### src/rtl/tx_trn_arbiter.sv
`default_nettype none
// ============================================================================
// Module   : tx_trn_arbiter
// Purpose  : Owns the PCIe TRN transmit interface. Turns each read_chunk
//            request into one 64-bit Memory Read TLP (RD_LEN_DW DWs) and
//            shares the link with the host-write TLP engine via a req/gnt
//            handshake arbitrated on TLP boundaries. Limits outstanding reads
//            and stamps each MRd with a rolling tag.
// Ports    : trn_clk, reset_n (async, active low)
//            cfg_completer_id          - requester ID for MRd headers
//            read_chunk / _ack         - read request level / 1-cycle ack
//            huge_page_addr_read_from  - MRd byte address
//            cpl_done                  - one chunk's completions received
//            wr_req / wr_gnt / wr_*    - write engine handshake and TLP beats
//            trn_*                     - TRN TX interface to the core
// Options  : `define TX_RD_STRICT_PRIO_EN gives reads strict priority over
//            writes in IDLE; otherwise requesters alternate (round-robin).
// Revision : 1.0 - initial release
// ============================================================================
module tx_trn_arbiter #(
    parameter int MAX_OUTSTANDING = 4,
    parameter int TAG_WIDTH       = 5,
    parameter int RD_LEN_DW       = 128
) (
    input  logic        trn_clk,
    input  logic        reset_n,
    input  logic [15:0] cfg_completer_id,
    input  logic        read_chunk,
    input  logic [63:0] huge_page_addr_read_from,
    output logic        read_chunk_ack,
    input  logic        cpl_done,
    input  logic        wr_req,
    output logic        wr_gnt,
    input  logic [63:0] wr_td,
    input  logic [7:0]  wr_trem_n,
    input  logic        wr_tsof_n,
    input  logic        wr_teof_n,
    input  logic        wr_tsrc_rdy_n,
    output logic [63:0] trn_td,
    output logic [7:0]  trn_trem_n,
    output logic        trn_tsof_n,
    output logic        trn_teof_n,
    output logic        trn_tsrc_rdy_n,
    input  logic        trn_tdst_rdy_n
);

    // One-hot state encoding
    localparam logic [3:0] S_IDLE    = 4'b0001;
    localparam logic [3:0] S_RD_HDR0 = 4'b0010;
    localparam logic [3:0] S_RD_HDR1 = 4'b0100;
    localparam logic [3:0] S_WR      = 4'b1000;

    localparam logic LS_WR = 1'b0;
    localparam logic LS_RD = 1'b1;

    localparam logic [3:0]  MAX_OUT = 4'(MAX_OUTSTANDING);
    localparam logic [9:0]  LEN_DW  = 10'(RD_LEN_DW);
    // MRd DW0: fmt=01 (4DW header, no data), type=00000, TC/attr/TD/EP zero.
    localparam logic [31:0] MRD_DW0 = {1'b0, 2'b01, 5'b00000, 1'b0, 3'b000,
                                       4'b0000, 1'b0, 1'b0, 2'b00, 2'b00, LEN_DW};
    // Address DW1/DW2 carry addr[63:2]; the two low bits are reserved zero.
    localparam logic [63:0] ADDR_DW_MASK = ~64'h3;

    logic [3:0]           state;
    logic [3:0]           next_state;
    logic [63:0]          rd_addr;
    logic [TAG_WIDTH-1:0] tag;
    logic [3:0]           outstanding;
    logic                 last_served;
    logic                 ack_pulse;
    logic                 gnt;
    logic [63:0]          hdr_td;
    logic                 hdr_sof_n;
    logic                 hdr_eof_n;
    logic                 hdr_src_rdy_n;

    logic                 beat_acc;
    logic                 rd_elig;
    logic                 rd_win;
    logic                 wr_win;
    logic                 rd_done;
    logic                 wr_done;

    assign beat_acc = !trn_tsrc_rdy_n && !trn_tdst_rdy_n;
    // The ack term blocks re-issue in the cycle where the requester has not
    // yet seen the ack and is still holding read_chunk for the old chunk.
    assign rd_elig  = read_chunk && (outstanding < MAX_OUT) && !read_chunk_ack;
    assign rd_done  = (state == S_RD_HDR1) && beat_acc;
    assign wr_done  = (state == S_WR) && beat_acc && !wr_teof_n;

    // ------------------------------------------------------------------
    // State register
    // ------------------------------------------------------------------
    always_ff @(posedge trn_clk or negedge reset_n) begin
        if (!reset_n) begin
            state <= S_IDLE;
        end else begin
            state <= next_state;
        end
    end

    // ------------------------------------------------------------------
    // Next-state logic, including IDLE arbitration
    // ------------------------------------------------------------------
    always_comb begin
        next_state = state;
        rd_win     = 1'b0;
        wr_win     = 1'b0;
        if (rd_elig && wr_req) begin
`ifdef TX_RD_STRICT_PRIO_EN
            rd_win = 1'b1;
`else
            rd_win = (last_served == LS_WR);
`endif
            wr_win = !rd_win;
        end else begin
            rd_win = rd_elig;
            wr_win = wr_req;
        end

        case (state)
            S_IDLE: begin
                if (rd_win) begin
                    next_state = S_RD_HDR0;
                end else if (wr_win) begin
                    next_state = S_WR;
                end
            end
            S_RD_HDR0: begin
                if (beat_acc) begin
                    next_state = S_RD_HDR1;
                end
            end
            S_RD_HDR1: begin
                if (beat_acc) begin
                    next_state = S_IDLE;
                end
            end
            S_WR: begin
                if (wr_done) begin
                    next_state = S_IDLE;
                end
            end
            default: next_state = S_IDLE;
        endcase
    end

    // ------------------------------------------------------------------
    // Registered MRd beats, handshake, tag and outstanding bookkeeping
    // ------------------------------------------------------------------
    always_ff @(posedge trn_clk or negedge reset_n) begin
        if (!reset_n) begin
            rd_addr       <= '0;
            hdr_td        <= '0;
            hdr_sof_n     <= 1'b1;
            hdr_eof_n     <= 1'b1;
            hdr_src_rdy_n <= 1'b1;
            ack_pulse     <= 1'b0;
            gnt           <= 1'b0;
            tag           <= '0;
            outstanding   <= '0;
            last_served   <= LS_WR;
        end else begin
            ack_pulse <= rd_done;

            if ((state == S_IDLE) && (next_state == S_RD_HDR0)) begin
                rd_addr       <= huge_page_addr_read_from;
                hdr_td        <= {MRD_DW0, cfg_completer_id, 8'(tag), 4'hF, 4'hF};
                hdr_sof_n     <= 1'b0;
                hdr_eof_n     <= 1'b1;
                hdr_src_rdy_n <= 1'b0;
            end else if ((state == S_RD_HDR0) && beat_acc) begin
                hdr_td        <= rd_addr & ADDR_DW_MASK;
                hdr_sof_n     <= 1'b1;
                hdr_eof_n     <= 1'b0;
            end else if (rd_done) begin
                hdr_td        <= '0;
                hdr_sof_n     <= 1'b1;
                hdr_eof_n     <= 1'b1;
                hdr_src_rdy_n <= 1'b1;
            end

            if ((state == S_IDLE) && (next_state == S_WR)) begin
                gnt <= 1'b1;
            end else if (wr_done) begin
                gnt <= 1'b0;
            end

            if (rd_done) begin
                tag         <= tag + TAG_WIDTH'(1);
                last_served <= LS_RD;
            end else if (wr_done) begin
                last_served <= LS_WR;
            end

            // Simultaneous issue and completion cancel; a stray completion
            // with nothing outstanding is dropped rather than wrapping.
            case ({rd_done, cpl_done})
                2'b10:   outstanding <= outstanding + 4'd1;
                2'b01:   if (outstanding != 4'd0) outstanding <= outstanding - 4'd1;
                default: outstanding <= outstanding;
            endcase
        end
    end

    // ------------------------------------------------------------------
    // Output logic: write TLPs pass straight through while granted
    // ------------------------------------------------------------------
    always_comb begin
        trn_td         = hdr_td;
        trn_trem_n     = 8'h00;
        trn_tsof_n     = hdr_sof_n;
        trn_teof_n     = hdr_eof_n;
        trn_tsrc_rdy_n = hdr_src_rdy_n;
        if (state == S_WR) begin
            trn_td         = wr_td;
            trn_trem_n     = wr_trem_n;
            trn_tsof_n     = wr_tsof_n;
            trn_teof_n     = wr_teof_n;
            trn_tsrc_rdy_n = wr_tsrc_rdy_n;
        end
        read_chunk_ack = ack_pulse;
        wr_gnt         = gnt;
    end

endmodule
`default_nettype wire

### config.mk
export PLATFORM = ihp-sg13g2
export DESIGN_NAME = tx_trn_arbiter
export DESIGN_NICKNAME = d
export VERILOG_FILES = /design/src/rtl/tx_trn_arbiter.sv
export SDC_FILE = /design/constraint.sdc
export NUM_CORES = 1
export LEC_CHECK = 0
export ABC_AREA = 1
export BUFFER_PORTS_ARGS = -buffer_cell sg13g2_buf_2
export CELL_PAD_IN_SITES_DETAIL_PLACEMENT = 1
export CELL_PAD_IN_SITES_GLOBAL_PLACEMENT = 1
export CORE_MARGIN = 20
export CORE_UTILIZATION = 44
export DETAILED_ROUTE_END_ITERATION = 16
export PLACE_DENSITY = 0.95
export REMOVE_ABC_BUFFERS = 1
export SLEW_MARGIN = 10
export SYNTH_ARGS = -nofsm -noshare
export SYNTH_HDL_FRONTEND = slang
export SYNTH_SLANG_ARGS = --single-unit
### constraint.sdc
create_clock -name trn_clk -period 3.7 [get_ports trn_clk]
set_clock_uncertainty 0.1 [all_clocks]
set_input_delay 0.74 -clock trn_clk [delete_from_list [all_inputs] [get_ports trn_clk]]
set_output_delay 0.74 -clock trn_clk [all_outputs]
set_load 0.03 [all_outputs]
## After elaboration in Yosys (flattened, before gate mapping)

Cells that the tools add are included.

- $add $sub $neg: 3
- Multiply operators: 0
- Divide/modulo/power cells: 0
- $lt $le $gt $ge: 1
- Eq/ne operators: 10
- Shift-type cells: 0
- Muxes and demuxes: 28
- Bitwise logic cells: 1
- Reductions and logical operators: 22

Operator list:

| kind | number |
|---|---|
| two-way mux 64 bit | 4 |
| two-way mux 4 bit | 6 |
| case mux 4 bit (4 select lines) | 1 |
| two-way mux 1 bit | 15 |
| logical AND 1 bit | 10 |
| == test 4 x 2 -> 1 bit (second input constant) | 2 |
| == test 4 bit (second input constant) | 2 |
| two-way mux 8 bit | 1 |
| case mux 4 bit (2 select lines) | 1 |
| nonzero test 2 bit | 4 |
| adder 5 x 1 -> 5 bit (second input constant) | 1 |
| adder 4 x 1 -> 4 bit (second input constant) | 1 |
| == test 4 x 1 -> 1 bit (second input constant) | 1 |
| == test 4 x 3 -> 1 bit (second input constant) | 1 |
| logical NOT 1 bit | 4 |
| < comparator 4 x 3 -> 1 bit (second input constant) | 1 |
| inequality test 2 bit (second input constant) | 2 |
| AND reduction 2 bit | 2 |
| nonzero test 4 bit | 1 |
| subtractor 4 x 1 -> 4 bit (second input constant) | 1 |
| nonzero test 3 bit | 1 |
| == test 2 x 1 -> 1 bit (second input constant) | 1 |
| == test 2 bit (second input constant) | 1 |
| NOT 1 bit | 1 |

- Bits in registers: 147
- Latch bits: 0
- RAM bits: 0
- ROM bits: 0
- Input port bits: 161
- Output and inout port bits: 77
- Word-level logic and storage cells: 76
- Memories kept: 0

## Longest topological paths before layout

Gate-level depths: netlist of the first run.

- Depth in word-level cells: 12
- Mapped depth: 15
- Mapped depth without buffers: 13

## Least setup slack after synthesis of the first run

OpenSTA, ideal clock, no wires.

- Path type: input to output
- From: in wr_td[0]
- To: out trn_td[0]
- Data arrival time: 1027 ps
- Setup slack: 1833 ps
- Cell stages on the path: 2
- Path buffers: 0
- Cells stage by stage: inv_1 o21ai_1

- Longest elaborated chain between the ends: 1

RTL lines:

| element | line | text |
|---|---|---|
| start, declared | 34 | `input logic [63:0] wr_td,` |
| two-way mux 64 bit | 215 | `if (state == S_WR) begin` |
| end, declared | 39 | `output logic [63:0] trn_td,` |

Every way passes these cells.

## Final worst setup path of the first run

- From: reg state[3]
- To: out trn_td[30]

- Longest elaborated chain between the ends: 2

RTL lines:

| element | line | text |
|---|---|---|
| start, declared | 64 | `logic [3:0] state;` |
| start signal, assigned | 98 | `state <= next_state;` |
| == test 4 bit | 215 |  |
| two-way mux 64 bit | 215 |  |

Every way passes these cells.

==> impl_results.md, run 1 <==
- Status: finished with violations
- Failing checks: fanout limit
- Die X: 206 um
- Min Tclk post-route: 2.78 ns
- Pleak: 702 nW
- NumNets Final: 1145
- Total number of vias: 5659
- Port bufs: 235
- Final cell count without fillers: 998
- Ys Warns: 1
- Reg clk slew, reported paths: 0.02 ns
- Ports: 238
- Initial Utilization: 0.451
- Htree depth: 5
- Post-CTS sizing: 0
- Fmax: 360 MHz
- Crit path capture type: primary output
- WL Metal3: 12900 um
- Tot GR Track Use: 0.0977
- Total wire length: 31300 um
- Reg area: 7050 um2
- # Taps: 0
- Cells after DPL: 933
- Slew headroom: 0.811
- Finished Core Util: 0.590
- Crit path DAT: 1.94 ns
- Yosys reg bits: 144
- Multi-input logic area: 4030 um2
- Critical path required time: 2.86 ns
- Clock latency on the worst-skew pair: 0.37 ns
- Area grow syn2layout: 30.8%
- Final Max Slew Viols: 0
- Root buf cell: buf_8
- Total grt overflow: 0
- Setup Viol. Count Final: 0
- Share of layout cells above drive strength 1: 0.304
- Worst r2r path cells: 14
- First-pass GRT wire length: 46200 um
- Synthesized area: 12100 um2
- Synth cell types: 30
- Largest net degree at the start of global routing: 17
- Final ANT Viol Nets: 0
- Max Cap Viol: 0
- Metal2 wire length: 17800 um
- Most common cell after layout, fill and taps aside: buf_2
- Internal reg-to-reg setup slack: 1.28 ns
- Commonest non-fill, non-tap cells in the layout: buf_2 (236), dfrbpq_1 (144), inv_1 (94)
- Hold Fails Final Rpt: 0
- Die area: 42500 um2
- Num rows: 43
- DRT Pass-1 Iters: 4
- Filler cells: 1775
- WHS: 0.186 ns
- Critical path startpoint category: register
- Post-route DRC: 0
- Antenna violations before repair: 0
- Reg2Reg Launch Point: state[3]
- Max-fanout violation count: 1
- DPL Wire Length: 23900 um
- Vias in the first global route: 6087
- Synthesized instance count: 656
- CTS tree: done
- Number of CTS-inserted buffers: 49
- CP Class: register to primary output
- Metal4 wire len: 552 um
- Critical R2R Capture: hdr_td[36]
- Min-Delay Path Class: register to register
- Vias per inst: 5.67
- PD cells: 448 nW/um2
- Peak VDD IR: 3.15 mV
- Core area: 26900 um2
- RSZ-0062 raised after global routing: false
- Max FO, Critical Path: 8
- Hold Path Origin: tag[4]
- Post-CTS setup buffer count: 0
- Worst-Margin Slew: 0.474 ns
- Hold Path Cell Cnt: 1
- Part of the Yosys area used for sequential elements: 0.581
- CTS sink count: 144
- Mean Syn Cell Area: 18.5 um2
- Min-Delay Endpoint: tag[4]
- Final worst-path cycle share: 0.750
- Hold_buf cts: 0
- Die Y-Extent: 206 um
- Clock buffer depth: 3
- Routed length per placed instance: 31.4 um
- ANT cells: 0
- Iter 0 DRT Violations: 216
- RePlAce Congestion: 0.577
Yosys cell counts:
cell	count	area [um2]
inv_2	4	29.0
nor2b_1	9	81.6
buf_4	2	29.0
nand2b_1	1	9.07
nor2b_2	1	12.7
mux2_1	62	1120
a22oi_1	22	239
buf_2	6	54.4
a21oi_1	73	662
nor2_1	66	479
o21ai_1	75	680
buf_1	25	181
nor4_2	1	21.8
nand2b_2	2	29.0
inv_8	1	18.1
and4_1	1	14.5
nand2_1	44	319
inv_1	78	425
buf_8	2	47.2
dfrbpq_1	144	7050
nor2_2	3	32.7
buf_16	6	272
a21o_1	3	38.1
xor2_1	1	14.5
nor3_1	1	9.07
nand3_1	6	54.4
nand2_2	6	65.3
nor4_1	4	43.5
xnor2_1	6	87.1
nand4_1	1	10.9
metal layers:
layer | vias up | global-route usage | share of wire
Metal5 | - | 0 | 0
Metal4 | 0 | 0 | 0.018
Metal3 | 83 | 0.143 | 0.41
Metal2 | 2607 | 0.262 | 0.57
Metal1 | 2969 | - | -
cell families after synthesis:
group / after synthesis / synth area share
DFF: 144 / 0.581
xor gates and xnor gates: 7 / 0.00837
muxes: 62 / 0.0927
buffers and inverters: 124 / 0.0870
and+or+nand+nor: 146 / 0.0975
AOI/OAI and AO/OA: 173 / 0.133
report_power, final:
| part | internal [mW] | switching [mW] |
|---|---|---|
| Clock | 1.29 | 0.571 |
| Sequential | 3.06 | 0.206 |
| Combinational | 0.788 | 1.20 |
| Total | 5.14 | 1.98 |
critical path, stage by stage, from the launching register on:
cell and delay, ns:
dfrbpq_1 0.23, inv_2 0.05, nor2_2 0.07, nand2_2 0.16
buf_1 0.17, buf_1 0.13, buf_1 0.14, buf_1 0.15
buf_1 0.16, nor2_1 0.11, a21oi_1 0.05, buf_2 0.12
layout make-up:
type | count | share of cell area
sequential | 144 | 0.444
inverter | 83 | 0.0297
multi-input combinational | 388 | 0.254
clock inverter | 16 | 0.00548
clock buffer | 49 | 0.0947
timing repair buffer | 318 | 0.172
through the flow:
stage	setup slack, ns	cell area (um2)	TNS, ns	power [mW]
final	0.925	15900	0	7.12
after global routing	0.730	15900	0	7.43
after CTS	0.887	15900	0	7.16
after detailed placement	1.18	14300	0	5.26
after global placement	1.26	14300	0	5.16
after floorplan	-0.495	11600	-30.00	4.53
state kept, by name, summed over array words and instances, names as in the netlist:
register,flops
tag,5
wr_gnt,1
hdr_sof_n,1
rd_addr,62
last_served,1
hdr_eof_n,1
outstanding,4
hdr_src_rdy_n,1
hdr_td,63
state,4
read_chunk_ack,1
worst max path at each step:
stage,startpoint,end,cells after the start
after CTS,state[3],trn_td[30],11
after detailed placement,wr_req,rd_addr[13],10
after floorplan,wr_req,hdr_sof_n,8
after global placement,wr_req,rd_addr[36],10
final,state[3],trn_td[30],11
after global routing,state[3],trn_td[30],11
No activity file was read; power rests on OpenSTA's default activity.
==> run 2, diff against run 1 <==
--- a/config.mk
+++ b/config.mk
@@ -10,9 +10,9 @@
 export CELL_PAD_IN_SITES_DETAIL_PLACEMENT = 1
 export CELL_PAD_IN_SITES_GLOBAL_PLACEMENT = 1
 export CORE_MARGIN = 20
-export CORE_UTILIZATION = 44
+export CORE_UTILIZATION = 37
 export DETAILED_ROUTE_END_ITERATION = 16
-export PLACE_DENSITY = 0.95
+export PLACE_DENSITY = 0.88
 export REMOVE_ABC_BUFFERS = 1
 export SLEW_MARGIN = 10
 export SYNTH_ARGS = -nofsm -noshare
==> constraint.sdc (replaced) <==
create_clock -name trn_clk -period 2.4 [get_ports trn_clk]
set_clock_uncertainty 0.1 [all_clocks]
set_input_delay 0.48 -clock trn_clk [delete_from_list [all_inputs] [get_ports trn_clk]]
set_output_delay 0.48 -clock trn_clk [all_outputs]
set_load 0.03 [all_outputs]
==> run 2 against run 1 <==
The flow still finishes with violations (fanout limit). Clock power grew 52%. Via count shrank 2.1%. Sequential cell count is the same. Count of clock-buffer cells in the layout is the same. Critical endpoint is now trn_td[22].
==> impl_results.md, run 2 (same netlist as run 1, synthesis figures left out) <==
- Dpl cell area: 14400 um2
- Metal2 wire length: 16600 um
- Number of flip-flops in the largest register: 63
- Hold_buf cts: 0
- Max Cap Viol: 0
- Clock latency on the worst-skew pair: 0.37 ns
- Min Tclk post-route: 2.16 ns
- RePlAce Congestion: 0.577
- Total grt overflow: 0
- Metal4 wire len: 452 um
- NumNets Final: 1155
- Post-route DRC: 0
- Crit path max-delay cell type: dfrbpq_1
- Largest net degree at the start of global routing: 17
- Antenna violations before repair: 0
- CTS tree: done
- Crit path buffers/inverters: 5
- Iter 0 DRT Violations: 227
- CTS sink count: 144
- Commonest non-fill, non-tap cells in the layout: buf_2 (241), dfrbpq_1 (144), inv_1 (94)
- Failing checks: fanout limit
- DRT Pass-1 Iters: 4
- First-pass GRT wire length: 44900 um
- Vias per inst: 5.50
- Slew headroom: 0.897
- Final ANT Viol Nets: 0
- Final worst-path cycle share: 0.902
- Root buf cell: buf_8
- Crit path DAT: 1.58 ns
- Peak VDD IR: 8.93 mV
- Die area: 48900 um2
- Num rows: 47
- Min-Delay Path Class: register to register
- Critical path required time: 1.82 ns
- Crit path top cell by count: buf_1
- Ports: 238
- CP Class: register to primary output
- Crit path capture type: primary output
- Core area: 32100 um2
- Post-CTS setup buffer count: 0
- Status: finished with violations
- Total number of vias: 5542
- # Taps: 0
- Hold Fails Final Rpt: 0
- Hold Path Origin: tag[4]
- Setup Viol. Count Final: 0
- Crit path from: state[3]
- Worst-Margin Slew: 0.257 ns
- Port bufs: 235
- Most common cell after layout, fill and taps aside: buf_2
- Clock buffer depth: 3
- Tot GR Track Use: 0.0818
- PD cells: 684 nW/um2
- Routed length per placed instance: 29.8 um
- WL Metal3: 13000 um
- Htree depth: 5
- Post-CTS sizing: 0
- Reg with most FFs: hdr_td
- Finished Core Util: 0.497
- Share of layout cells above drive strength 1: 0.307
- Design Area, Final: 16000 um2
- Reg clk slew, reported paths: 0.02 ns
- Internal reg-to-reg setup slack: 0.60 ns
- Max-fanout violation count: 1
- DPL Wire Length: 24200 um
- Crit-path max cell delay: 0.23 ns
- Number of CTS-inserted buffers: 49
- Initial Utilization: 0.378
- Reg2Reg Launch Point: state[3]
- Total wire length: 30100 um
- Area grow syn2layout: 31.6%
- RSZ-0062 raised after global routing: false
- Vias in the first global route: 5933
- Max FO, Critical Path: 8
- Die X: 221 um
- Critical path startpoint category: register
- Max Used Layer: Metal5
- Fmax: 462 MHz
- Final Max Slew Viols: 0
- Biggest regs: hdr_td: 63 flops, rd_addr: 62 flops, tag: 5 flops
- Die Y-Extent: 221 um
- Pleak: 1030 nW
- CP top delay family: buffers and inverters
- Crit-path cells: inv_2 -> nor2_2 -> nand2_2 -> buf_4 -> buf_1 -> buf_1 -> nor2_1 -> a21oi_1 -> buf_2
- ANT cells: 0
[run 2: changes by cell type in the layout (fill, tap and decap cells not counted), sizes merged]
cell	change
buf	+10
[run 2: final cells by class]
class,instances,area [um2]
fillers,2177,16200
clock inverters,16,87.1
multi-input cells,388,4030
inverters,83,472
flip-flops and latches,144,7050
clock buffers,49,1500
repair buffers,328,2830
[run 2: final timing paths]
| check | endpoint | cells past startpoint |
|---|---|---|
| setup / recovery | trn_td[22] | 9 |
| max in group asynchronous | hdr_td[36] | 4 |
| setup reg to reg | hdr_td[13] | 12 |
| min in group asynchronous | hdr_td[15] | 2 |
| hold reg to reg | tag[4] | 1 |
| hold / removal | tag[4] | 1 |
[run 2: per-stage QoR]
stage	setup TNS (ns)	total power, mW	hold WS (ns)	worst slack (ns)	std cells
after global routing	0	11.4	0.169	0.0361	1008
final	0	10.9	0.190	0.236	1008
after global placement	0	7.98	0.172	0.469	943
after floorplan	-115.23	6.99	0.157	-1.53	615
after CTS	0	11.0	0.179	0.150	1008
after detailed placement	0	8.13	0.181	0.396	943
[run 2: power by group]
group / switching (mW) / internal (mW)
sequential: 0.307 / 4.72
clock: 0.859 / 1.99
combinational: 1.82 / 1.23
total: 2.98 / 7.94
[run 2: routing by layer]
| metal | GRT usage | vias to the layer above |
|---|---|---|
| Metal5 | 0 | - |
| Metal4 | 0.00109 | 6 |
| Metal3 | 0.126 | 57 |
| Metal2 | 0.209 | 2488 |
| Metal1 | - | 2991 |
